**src/rtl/cpu_control_unit_if.sv**
```systemverilog
// Signal bundle between the control unit and its instruction memory / datapath.
// master = control unit, slave = memory + datapath side.
interface cpu_control_unit_if #(parameter int PC_W = 9);
  logic [31:0]     imemData;
  logic            cFlag, nFlag, vFlag, zFlag;
  logic [PC_W-1:0] rfRdData0Short;
  logic [PC_W-1:0] imemAdrx;
  logic [15:0]     immediate;
  logic [4:0]      rfRdAdrx0, rfRdAdrx1, rfWrAdrx;
  logic [2:0]      aluCtl;
  logic            rfWriteEn, aluBusBSel, dmemResultSel, regDest, dmemWrEn, halted;

  modport master (
    input  imemData, cFlag, nFlag, vFlag, zFlag, rfRdData0Short,
    output imemAdrx, immediate, rfRdAdrx0, rfRdAdrx1, rfWrAdrx, aluCtl,
           rfWriteEn, aluBusBSel, dmemResultSel, regDest, dmemWrEn, halted
  );

  modport slave (
    output imemData, cFlag, nFlag, vFlag, zFlag, rfRdData0Short,
    input  imemAdrx, immediate, rfRdAdrx0, rfRdAdrx1, rfWrAdrx, aluCtl,
           rfWriteEn, aluBusBSel, dmemResultSel, regDest, dmemWrEn, halted
  );
endinterface

```
**src/rtl/cpu_control_unit.sv**
```systemverilog
// Multicycle fetch/decode/sequencing controller: owns PC, IR and latched ALU flags,
// and drives every datapath control from the current instruction and FSM state.
module cpu_control_unit #(
  parameter int              PC_W     = 9,
  parameter logic [PC_W-1:0] RESET_PC = '0
) (
  input logic                clk,
  input logic                rstN,
  cpu_control_unit_if.master bus
);
  typedef enum logic [2:0] {FETCH, DECODE, EXEC, MEM, WB, HALT} state_t;

  localparam logic [4:0] OP_ADDI = 5'b01001;
  localparam logic [4:0] OP_LW   = 5'b01010;
  localparam logic [4:0] OP_SW   = 5'b01011;
  localparam logic [4:0] OP_B    = 5'b10000;
  localparam logic [4:0] OP_BGT  = 5'b10001;
  localparam logic [4:0] OP_JR   = 5'b10010;
  localparam logic [4:0] OP_HALT = 5'b11111;

  state_t          state, nextState;
  logic [31:0]     ir;
  logic [PC_W-1:0] pc;
  logic            cF, nF, vF, zF;
  logic [4:0]      op;
  logic            isRType, isAddi, isLw, isSw, isB, isBgt, isJr, isHalt;
  logic            bgtTaken, writesFlags;
  logic            unusedCarry;

  assign op          = ir[31:27];
  assign isRType     = (op[4:3] == 2'b00) && (op[2:0] != 3'b000);
  assign isAddi      = (op == OP_ADDI);
  assign isLw        = (op == OP_LW);
  assign isSw        = (op == OP_SW);
  assign isB         = (op == OP_B);
  assign isBgt       = (op == OP_BGT);
  assign isJr        = (op == OP_JR);
  assign isHalt      = (op == OP_HALT);
  assign writesFlags = isRType || isAddi;
  assign bgtTaken    = !zF && (nF == vF);
  // Carry is architecturally latched but no current instruction consumes it.
  assign unusedCarry = cF;

  always_ff @(posedge clk or negedge rstN) begin
    if (!rstN) state <= FETCH;
    else       state <= nextState;
  end

  always_ff @(posedge clk or negedge rstN) begin
    if (!rstN) begin
      ir <= '0;
      pc <= RESET_PC;
      {cF, nF, vF, zF} <= 4'b0000;
    end else begin
      if (state == FETCH) ir <= bus.imemData;
      if (state == EXEC) begin
        if (isB || (isBgt && bgtTaken)) pc <= ir[PC_W-1:0];
        else if (isJr)                  pc <= bus.rfRdData0Short;
        else                            pc <= pc + PC_W'(1);
        if (writesFlags) {cF, nF, vF, zF} <= {bus.cFlag, bus.nFlag, bus.vFlag, bus.zFlag};
      end
    end
  end

  // Strobes depend only on state (async-reset) and IR, so reset kills them at once.
  always_comb begin
    nextState         = state;
    bus.rfWriteEn     = 1'b0;
    bus.dmemWrEn      = 1'b0;
    bus.dmemResultSel = 1'b0;
    bus.halted        = 1'b0;
    unique case (state)
      FETCH:  nextState = DECODE;
      DECODE: nextState = isHalt ? HALT : EXEC;
      EXEC: begin
        if (writesFlags)      nextState = WB;
        else if (isLw || isSw) nextState = MEM;
        else                   nextState = FETCH;
      end
      MEM: begin
        nextState         = isLw ? WB : FETCH;
        bus.dmemWrEn      = isSw;
        bus.dmemResultSel = isLw;
      end
      WB: begin
        nextState         = FETCH;
        bus.rfWriteEn     = 1'b1;
        bus.dmemResultSel = isLw;
      end
      HALT: begin
        nextState  = HALT;
        bus.halted = 1'b1;
      end
      default: nextState = FETCH;
    endcase
  end

  always_comb begin
    bus.aluCtl     = 3'b000;
    bus.aluBusBSel = 1'b0;
    if (isRType) bus.aluCtl = op[2:0];
    if (isAddi || isLw || isSw) begin
      bus.aluCtl     = 3'b001;
      bus.aluBusBSel = 1'b1;
    end
  end

  assign bus.imemAdrx  = pc;
  assign bus.immediate = ir[15:0];
  assign bus.rfRdAdrx0 = ir[21:17];
  assign bus.rfRdAdrx1 = isSw ? ir[26:22] : ir[16:12];
  assign bus.rfWrAdrx  = ir[26:22];
  assign bus.regDest   = 1'b1;
endmodule

```
**src/flat_wrapper.sv**
```systemverilog
// flat-port wrapper written by rule: the top's interface ports become plain ports
module cpu_control_unit_flat 
#(
  parameter int              PC_W     = 9,
  parameter logic [PC_W-1:0] RESET_PC = '0
)
  (clk, rstN, bus_imemData, bus_cFlag, bus_nFlag, bus_vFlag, bus_zFlag, bus_rfRdData0Short, bus_imemAdrx, bus_immediate, bus_rfRdAdrx0, bus_rfRdAdrx1, bus_rfWrAdrx, bus_aluCtl, bus_rfWriteEn, bus_aluBusBSel, bus_dmemResultSel, bus_regDest, bus_dmemWrEn, bus_halted);
  cpu_control_unit_if #(.PC_W(PC_W)) bus_i ();
  input logic clk;
  input logic rstN;
  input wire logic [$bits(bus_i.imemData)-1:0] bus_imemData;
  input wire logic [$bits(bus_i.cFlag)-1:0] bus_cFlag;
  input wire logic [$bits(bus_i.nFlag)-1:0] bus_nFlag;
  input wire logic [$bits(bus_i.vFlag)-1:0] bus_vFlag;
  input wire logic [$bits(bus_i.zFlag)-1:0] bus_zFlag;
  input wire logic [$bits(bus_i.rfRdData0Short)-1:0] bus_rfRdData0Short;
  output wire logic [$bits(bus_i.imemAdrx)-1:0] bus_imemAdrx;
  output wire logic [$bits(bus_i.immediate)-1:0] bus_immediate;
  output wire logic [$bits(bus_i.rfRdAdrx0)-1:0] bus_rfRdAdrx0;
  output wire logic [$bits(bus_i.rfRdAdrx1)-1:0] bus_rfRdAdrx1;
  output wire logic [$bits(bus_i.rfWrAdrx)-1:0] bus_rfWrAdrx;
  output wire logic [$bits(bus_i.aluCtl)-1:0] bus_aluCtl;
  output wire logic [$bits(bus_i.rfWriteEn)-1:0] bus_rfWriteEn;
  output wire logic [$bits(bus_i.aluBusBSel)-1:0] bus_aluBusBSel;
  output wire logic [$bits(bus_i.dmemResultSel)-1:0] bus_dmemResultSel;
  output wire logic [$bits(bus_i.regDest)-1:0] bus_regDest;
  output wire logic [$bits(bus_i.dmemWrEn)-1:0] bus_dmemWrEn;
  output wire logic [$bits(bus_i.halted)-1:0] bus_halted;
  assign bus_i.imemData = bus_imemData;
  assign bus_i.cFlag = bus_cFlag;
  assign bus_i.nFlag = bus_nFlag;
  assign bus_i.vFlag = bus_vFlag;
  assign bus_i.zFlag = bus_zFlag;
  assign bus_i.rfRdData0Short = bus_rfRdData0Short;
  assign bus_imemAdrx = bus_i.imemAdrx;
  assign bus_immediate = bus_i.immediate;
  assign bus_rfRdAdrx0 = bus_i.rfRdAdrx0;
  assign bus_rfRdAdrx1 = bus_i.rfRdAdrx1;
  assign bus_rfWrAdrx = bus_i.rfWrAdrx;
  assign bus_aluCtl = bus_i.aluCtl;
  assign bus_rfWriteEn = bus_i.rfWriteEn;
  assign bus_aluBusBSel = bus_i.aluBusBSel;
  assign bus_dmemResultSel = bus_i.dmemResultSel;
  assign bus_regDest = bus_i.regDest;
  assign bus_dmemWrEn = bus_i.dmemWrEn;
  assign bus_halted = bus_i.halted;
  cpu_control_unit #(.PC_W(PC_W), .RESET_PC(RESET_PC)) u_core (.clk(clk), .rstN(rstN), .bus(bus_i));
endmodule
```
**config.mk**
```make
export PLATFORM = asap7
export DESIGN_NAME = cpu_control_unit_flat
export DESIGN_NICKNAME = d
export VERILOG_FILES = /design/src/rtl/cpu_control_unit_if.sv /design/src/rtl/cpu_control_unit.sv /design/src/flat_wrapper.sv
export SDC_FILE = /design/constraint.sdc
export NUM_CORES = 1
export LEC_CHECK = 0
export BUFFER_PORTS_ARGS = -buffer_cell BUFx2_ASAP7_75t_R
export CORE_MARGIN = 1
export CORE_UTILIZATION = 55
export CORNER = TC
export CTS_BUF_LIST = BUFx16f_ASAP7_75t_R
export DETAILED_ROUTE_END_ITERATION = 7
export HOLD_SLACK_MARGIN = 8.0
export MAX_ROUTING_LAYER = M5
export PLACE_DENSITY_LB_ADDON = 0.12
export SKIP_LAST_GASP = 1
export SYNTH_ARGS = -nofsm -noshare
export SYNTH_HDL_FRONTEND = slang
export SYNTH_SLANG_ARGS = --single-unit
```
**constraint.sdc**
```tcl
# times in ps, capacitances in fF
create_clock -name clk -period 395 [get_ports clk]
set_input_delay 39.5 -clock clk [delete_from_list [all_inputs] [get_ports clk]]
set_output_delay 39.5 -clock clk [all_outputs]
set_load 2 [all_outputs]
```
; ---- Word level (Yosys, flattened, before mapping)
; Cells that the tools add are included.
[op_classes]
add_sub_neg = 1
mux = 15
reduce_logical = 14
eq_ne = 13
[ops]
columns = op, n
row1 = $eq 5x5->1 const B, 4
row2 = $mux 9, 2
row3 = $eq 5x4->1 const B, 3
row4 = $mux 3, 5
row5 = $pmux 3 s5, 1
row6 = $add 9x1->9 const B, 1
row7 = $eq 3x2->1 const B, 2
row8 = $eq 3x3->1 const B, 2
row9 = $logic_or 1x1->1, 5
row10 = $mux 1, 5
row11 = $mux 5, 1
row12 = $eq 3x1->1 const B, 1
row13 = $logic_and 1x1->1, 3
row14 = $logic_not 3->1, 1
row15 = $reduce_bool 3->1, 1
row16 = $logic_not 2->1, 1
row17 = $mux 2, 1
row18 = $reduce_and 2->1, 1
row19 = $reduce_or 2->1, 1
row20 = $eq 1x1->1, 1
row21 = $logic_not 1->1, 1
[word_totals]
elab_cells = 49
regBits = 47
input_bits = 47
output_inout_bits = 49

; ---- Logic depth before layout (Yosys ltp)
[logic_depth]
word_depth = 5
ltp_mapped = 7
mapped_depth_nobuf = 5

; ---- Worst setup path before layout
; OpenSTA, ideal clock, no wires.
[synth_timing]
path_type = register to register
startpoint = reg u_core.pc[1], in the netlist u_core.bus.imemAdrx[1]
endpoint = reg u_core.pc[6], in the netlist u_core.bus.imemAdrx[6]
t_arrival_ps = 266.2
n_path_buf = 0
stages_incl_launch_ff = 6
required_time_ps = 386.6
path_slack_ps = 120.4
setup_ps = 8.4
synth_period_minus_slack_ps = 274.6
path_cell_list = DFFASRHQNx1 -> OR5x1 -> OR3x1 -> AO32x1 -> OA211x2 -> AO21x2
[synth_via]
elab_chain_len = 3
[synth_lines]
columns = element, line
row1 = start: declaration, cpu_control_unit.sv:23  ; logic [PC_W-1:0] pc;
row2 = start signal: assignment, cpu_control_unit.sv:57  ; if (isB || (isBgt && bgtTaken)) pc <= ir[PC_W-1:0];
row3 = start signal: assignment, cpu_control_unit.sv:58  ; else if (isJr) pc <= bus.rfRdData0Short;
row4 = start signal: assignment, cpu_control_unit.sv:59  ; else pc <= pc + PC_W'(1);
row5 = $add 9x1->9, cpu_control_unit.sv:59
row6 = $mux 9, cpu_control_unit.sv:58
row7 = $mux 9, cpu_control_unit.sv:57
; No other way between the ends.
; A chain may end at the register's enable or synchronous reset.

; ---- Final worst setup path
[layout_timing]
startpoint = reg u_core.ir[28]
endpoint = out bus_rfRdAdrx1[1]
[layout_via]
elab_chain_len = 2
[layout_lines]
columns = element, line
row1 = start: declaration, cpu_control_unit.sv:22  ; logic [31:0] ir;
row2 = start signal: assignment, cpu_control_unit.sv:55  ; if (state == FETCH) ir <= bus.imemData;
row3 = $eq 5x4->1, cpu_control_unit.sv:34  ; assign isSw = (op == OP_SW);
row4 = $mux 5, cpu_control_unit.sv:111  ; assign bus.rfRdAdrx1 = isSw ? ir[26:22] : ir[16:12];
row5 = end: declaration, flat_wrapper.sv:20  ; output wire logic [$bits(bus_i.rfRdAdrx1)-1:0] bus_rfRdAdrx1;
; No other way between the ends.

==> impl_metrics.csv <==
group,metric,value,unit
clock_network,cts_resized,0,
job,max-cap-violations,0,
synthesis,synthTopCellsByArea,"DFFASRHQNx1 (45%), AO21x1 (8.8%), AND2x2 (8.6%)",
worst_setup_path,worst_setup_path_start_kind,"flip-flop",
place,hpwlAfterDp,624.6,µm
timing,fin_worst_skew,3.309,ps
place,numPlacedInstances,470,
clock_network,ctsRootBufferMaster,"BUFx16f",
worst_setup_path,end_kind,"output pin",
route,vias_per_cell,6.252,
power,powerDensity,19400,nW/µm²
floorplanning,rows,31,
worst_setup_path,crit_type,"flip-flop to output pin",
route,wire_per_inst,1.687,µm
power,p_leak,34.69,nW
layout,areaGrowthSynthToFinish,24.07,%
synthesis,netlist_area,39.61,µm²
power,switching_share,0.3828,
timing,period_minus_slack,337.6,ps
grt,grt_overflow,0,
clock_network,tritoncts,"done",
worst_setup_path,cp.required,356,ps
clock_network,cts_sinks,47,
clock_network,cts_max_path_buffers,2,
grt,grt_max_degree,48,
power,seqPwrFrac,0.312,
route,via_count,2976,
worst_setup_path,arrival,298,ps
layout,final_util,0.6971,
layout,nNetsFinal,462,
place,place_area,47.50,µm²
power,p_sw,0.0003649,W
floorplanning,start_util,0.5618,
layout,layout-drive-gt1-share,0.4179,
power,p_clk_frac,0.145,
run_status,status,"completed",
route,drtAntennaViolNets,0,
timing,slew_violations,0,
timing,finalSetupViolCount,0,
timing,post-route-period-util,0.8547,
synthesis,synth_top_area_frac,0.4498,
synthesis,syn_avg_cell_area,0.1295,µm²
floorplanning,dieArea,110.0,µm²
timing,rsz0062_at_grt,"no",
timing,fmax,2962,MHz
grt,gr-usage-all-layers,0.1186,
clock_network,clk_latency,41,ps
floorplanning,core_area,70.51,µm²
timing,tightest_slew,208.0,ps
timing,hold_violations,0,
clock_network,post-cts-setup-buffer-count,0,
route,drtIter0Drc,65,
layout,fin_area,49.15,µm²
route,wl,803,µm
worst_hold_path,min_path_type,"primary input to flip-flop",
synthesis,post_synth_num_cell_types,34,
route,drc_errors,0,
clock_network,htreeDepth,2,
layout,n_antenna_cell,0,
grt,grt_pass1_vias,2947,
place,gp_congestion,0.6093,
route,first_pass_iters,3,
clock_network,hold_buffers,0,
power,peakVddDrop,0.005444,V
floorplanning,dieWidth,10.49,µm
clock_network,cts-buffers-inserted,5,
power,internal-power,0.0005884,W
worst_setup_path,reg2reg_slack,97,ps
floorplanning,ios,96,
timing,relSlewSlack,0.3500,
synthesis,ys_ff_latch,47,
synthesis,yosys_warnings,1,
worst_setup_path,cp_max_fo,13,
synthesis,yosysSeqAreaShare,0.4498,
synthesis,postSynthCellCount,306,
timing,setup_tns,0,ps
floorplanning,dieHeight,10.49,µm
power,comb_power_share,0.543,
clock_network,clk_pin_slew,13,ps
grt,grt_pass1_wl,1304,µm
synthesis,yosys.area.top_type,"DFFASRHQNx1",
power,power,0.0009533,W
layout,instances_no_fill,476,
place,io_buffer_count,93,
[final timing paths]
kind,from,endpoint,cells past startpoint
worst min-delay path,bus_imemData[16],u_core.ir[16],2
min in group asynchronous,rstN,u_core.bus.imemAdrx[4],1
worst min register to register,u_core.bus.imemAdrx[4],u_core.bus.imemAdrx[4],1
worst max-delay path,u_core.ir[28],bus_rfRdAdrx1[1],5
max in group asynchronous,rstN,u_core.ir[27],1
worst max register to register,u_core.ir[28],u_core.bus.imemAdrx[3],4
[power groups by stage]
stage | logic, W | registers, W | clock network [W]
6_report | 0.000518 | 0.000298 | 0.000138
2_1_floorplan | 0.000456 | 0.000287 | 0
5_1_grt | 0.000546 | 0.000302 | 0.000143
4_1_cts | 0.000522 | 0.000297 | 0.000139
3_3_place_gp | 0.000514 | 0.000298 | 0
3_5_place_dp | 0.000520 | 0.000300 | 0
[sequential cells by signal (all words and copies together) (netlist names)]
signal and cells:
u_core.ir 32, u_core.nF 1, u_core.zF 1, u_core.state 3, u_core.vF 1, u_core.bus.imemAdrx 9
[cells by family after synthesis]
family                 after synthesis  synth area share
AO/OA/AOI/OAI                       76            0.1932
XOR/XNOR                             4           0.01656
buffers and inverters               85            0.1248
flip-flops                          47            0.4498
other                                1          0.001104
AND/OR/NAND/NOR                     93            0.2146
[through the flow]
stage          worst slack [ps]  hold slack [ps]
2_1_floorplan             120.4            18.34
3_3_place_gp              105.4            62.47
3_5_place_dp              104.0            64.35
4_1_cts                   61.33            20.36
5_1_grt                   49.89            20.75
6_report                  57.40            19.85
[Yosys cell counts]
master / number
NAND2x1: 12
OR4x1: 3
XNOR2x1: 1
XOR2x2: 1
BUFx2: 39
INVx2: 1
OR5x1: 3
AO21x1: 40
OR3x1: 13
OR2x2: 5
AO32x1: 6
AO221x1: 3
BUFx3: 1
AND2x2: 39
OR4x2: 1
OA211x2: 2
TIEHIx1: 1
AND3x2: 1
AO22x2: 1
AND3x1: 8
OR2x4: 1
NAND3x1: 1
XNOR2x2: 2
INVx3: 1
OAI21x1: 1
AOI22x1: 2
AO21x2: 1
AND4x1: 2
OA21x2: 17
DFFASRHQNx1: 47
AO22x1: 3
AND5x1: 2
NOR2x1: 2
INVx1: 43
[critical path: stages (launching register included)]
cell and delay [ps]:
DFFASRHQNx1 99, INVx2 30, AND4x1 47, AND2x2 34, OA21x2 24, BUFx2 20
[final cells by class]
class                   count  area (µm²)
repair buffers             95       6.955
inverters                  45       2.012
clock inverters             1     0.04374
flip-flops and latches     47       17.82
clock buffers               5       1.604
well taps                  62       1.808
fillers                   418       21.36
tie cells                  48       2.100
multi-input cells         173       16.81
[per-layer routing]
| metal | wire [µm] | vias up | track usage |
|---|---|---|---|
| M1 | - | 1149 | - |
| M2 | 292 | 1564 | 0.1906 |
| M3 | 386 | 209 | 0.1894 |
| M6 | 0 | 0 | - |
| M7 | 0 | - | - |
| M4 | 75 | 54 | 0.02792 |
| M5 | 48 | 0 | 0.03709 |
[layout by cell type (no fill, tap or decap), types with 2 or more instances in the layout]
| cell type | netlist | layout |
|---|---|---|
| XNOR2x2 | 2 | 2 |
| AOI22x1 | 2 | 2 |
| TIEHIx1 | 1 | 48 |
| AO221x1 | 3 | 3 |
| BUFx16f | 0 | 5 |
| OR3x1 | 13 | 13 |
| NOR2x1 | 2 | 2 |
| OA21x2 | 17 | 17 |
| AO21x1 | 40 | 40 |
| AND4x1 | 2 | 2 |
| OR4x1 | 3 | 3 |
| AND2x2 | 39 | 39 |
| NAND2x1 | 12 | 12 |
| DFFASRHQNx1 | 47 | 47 |
| OR5x1 | 3 | 3 |
| BUFx2 | 39 | 93 |
| AO32x1 | 6 | 6 |
| OA211x2 | 2 | 2 |
| OR2x2 | 5 | 5 |
| AO22x1 | 3 | 3 |
| INVx1 | 43 | 44 |
| AND3x1 | 8 | 8 |
| BUFx3 | 1 | 2 |
| AND5x1 | 2 | 2 |
Note: power is estimated with default switching activity, not from simulation.
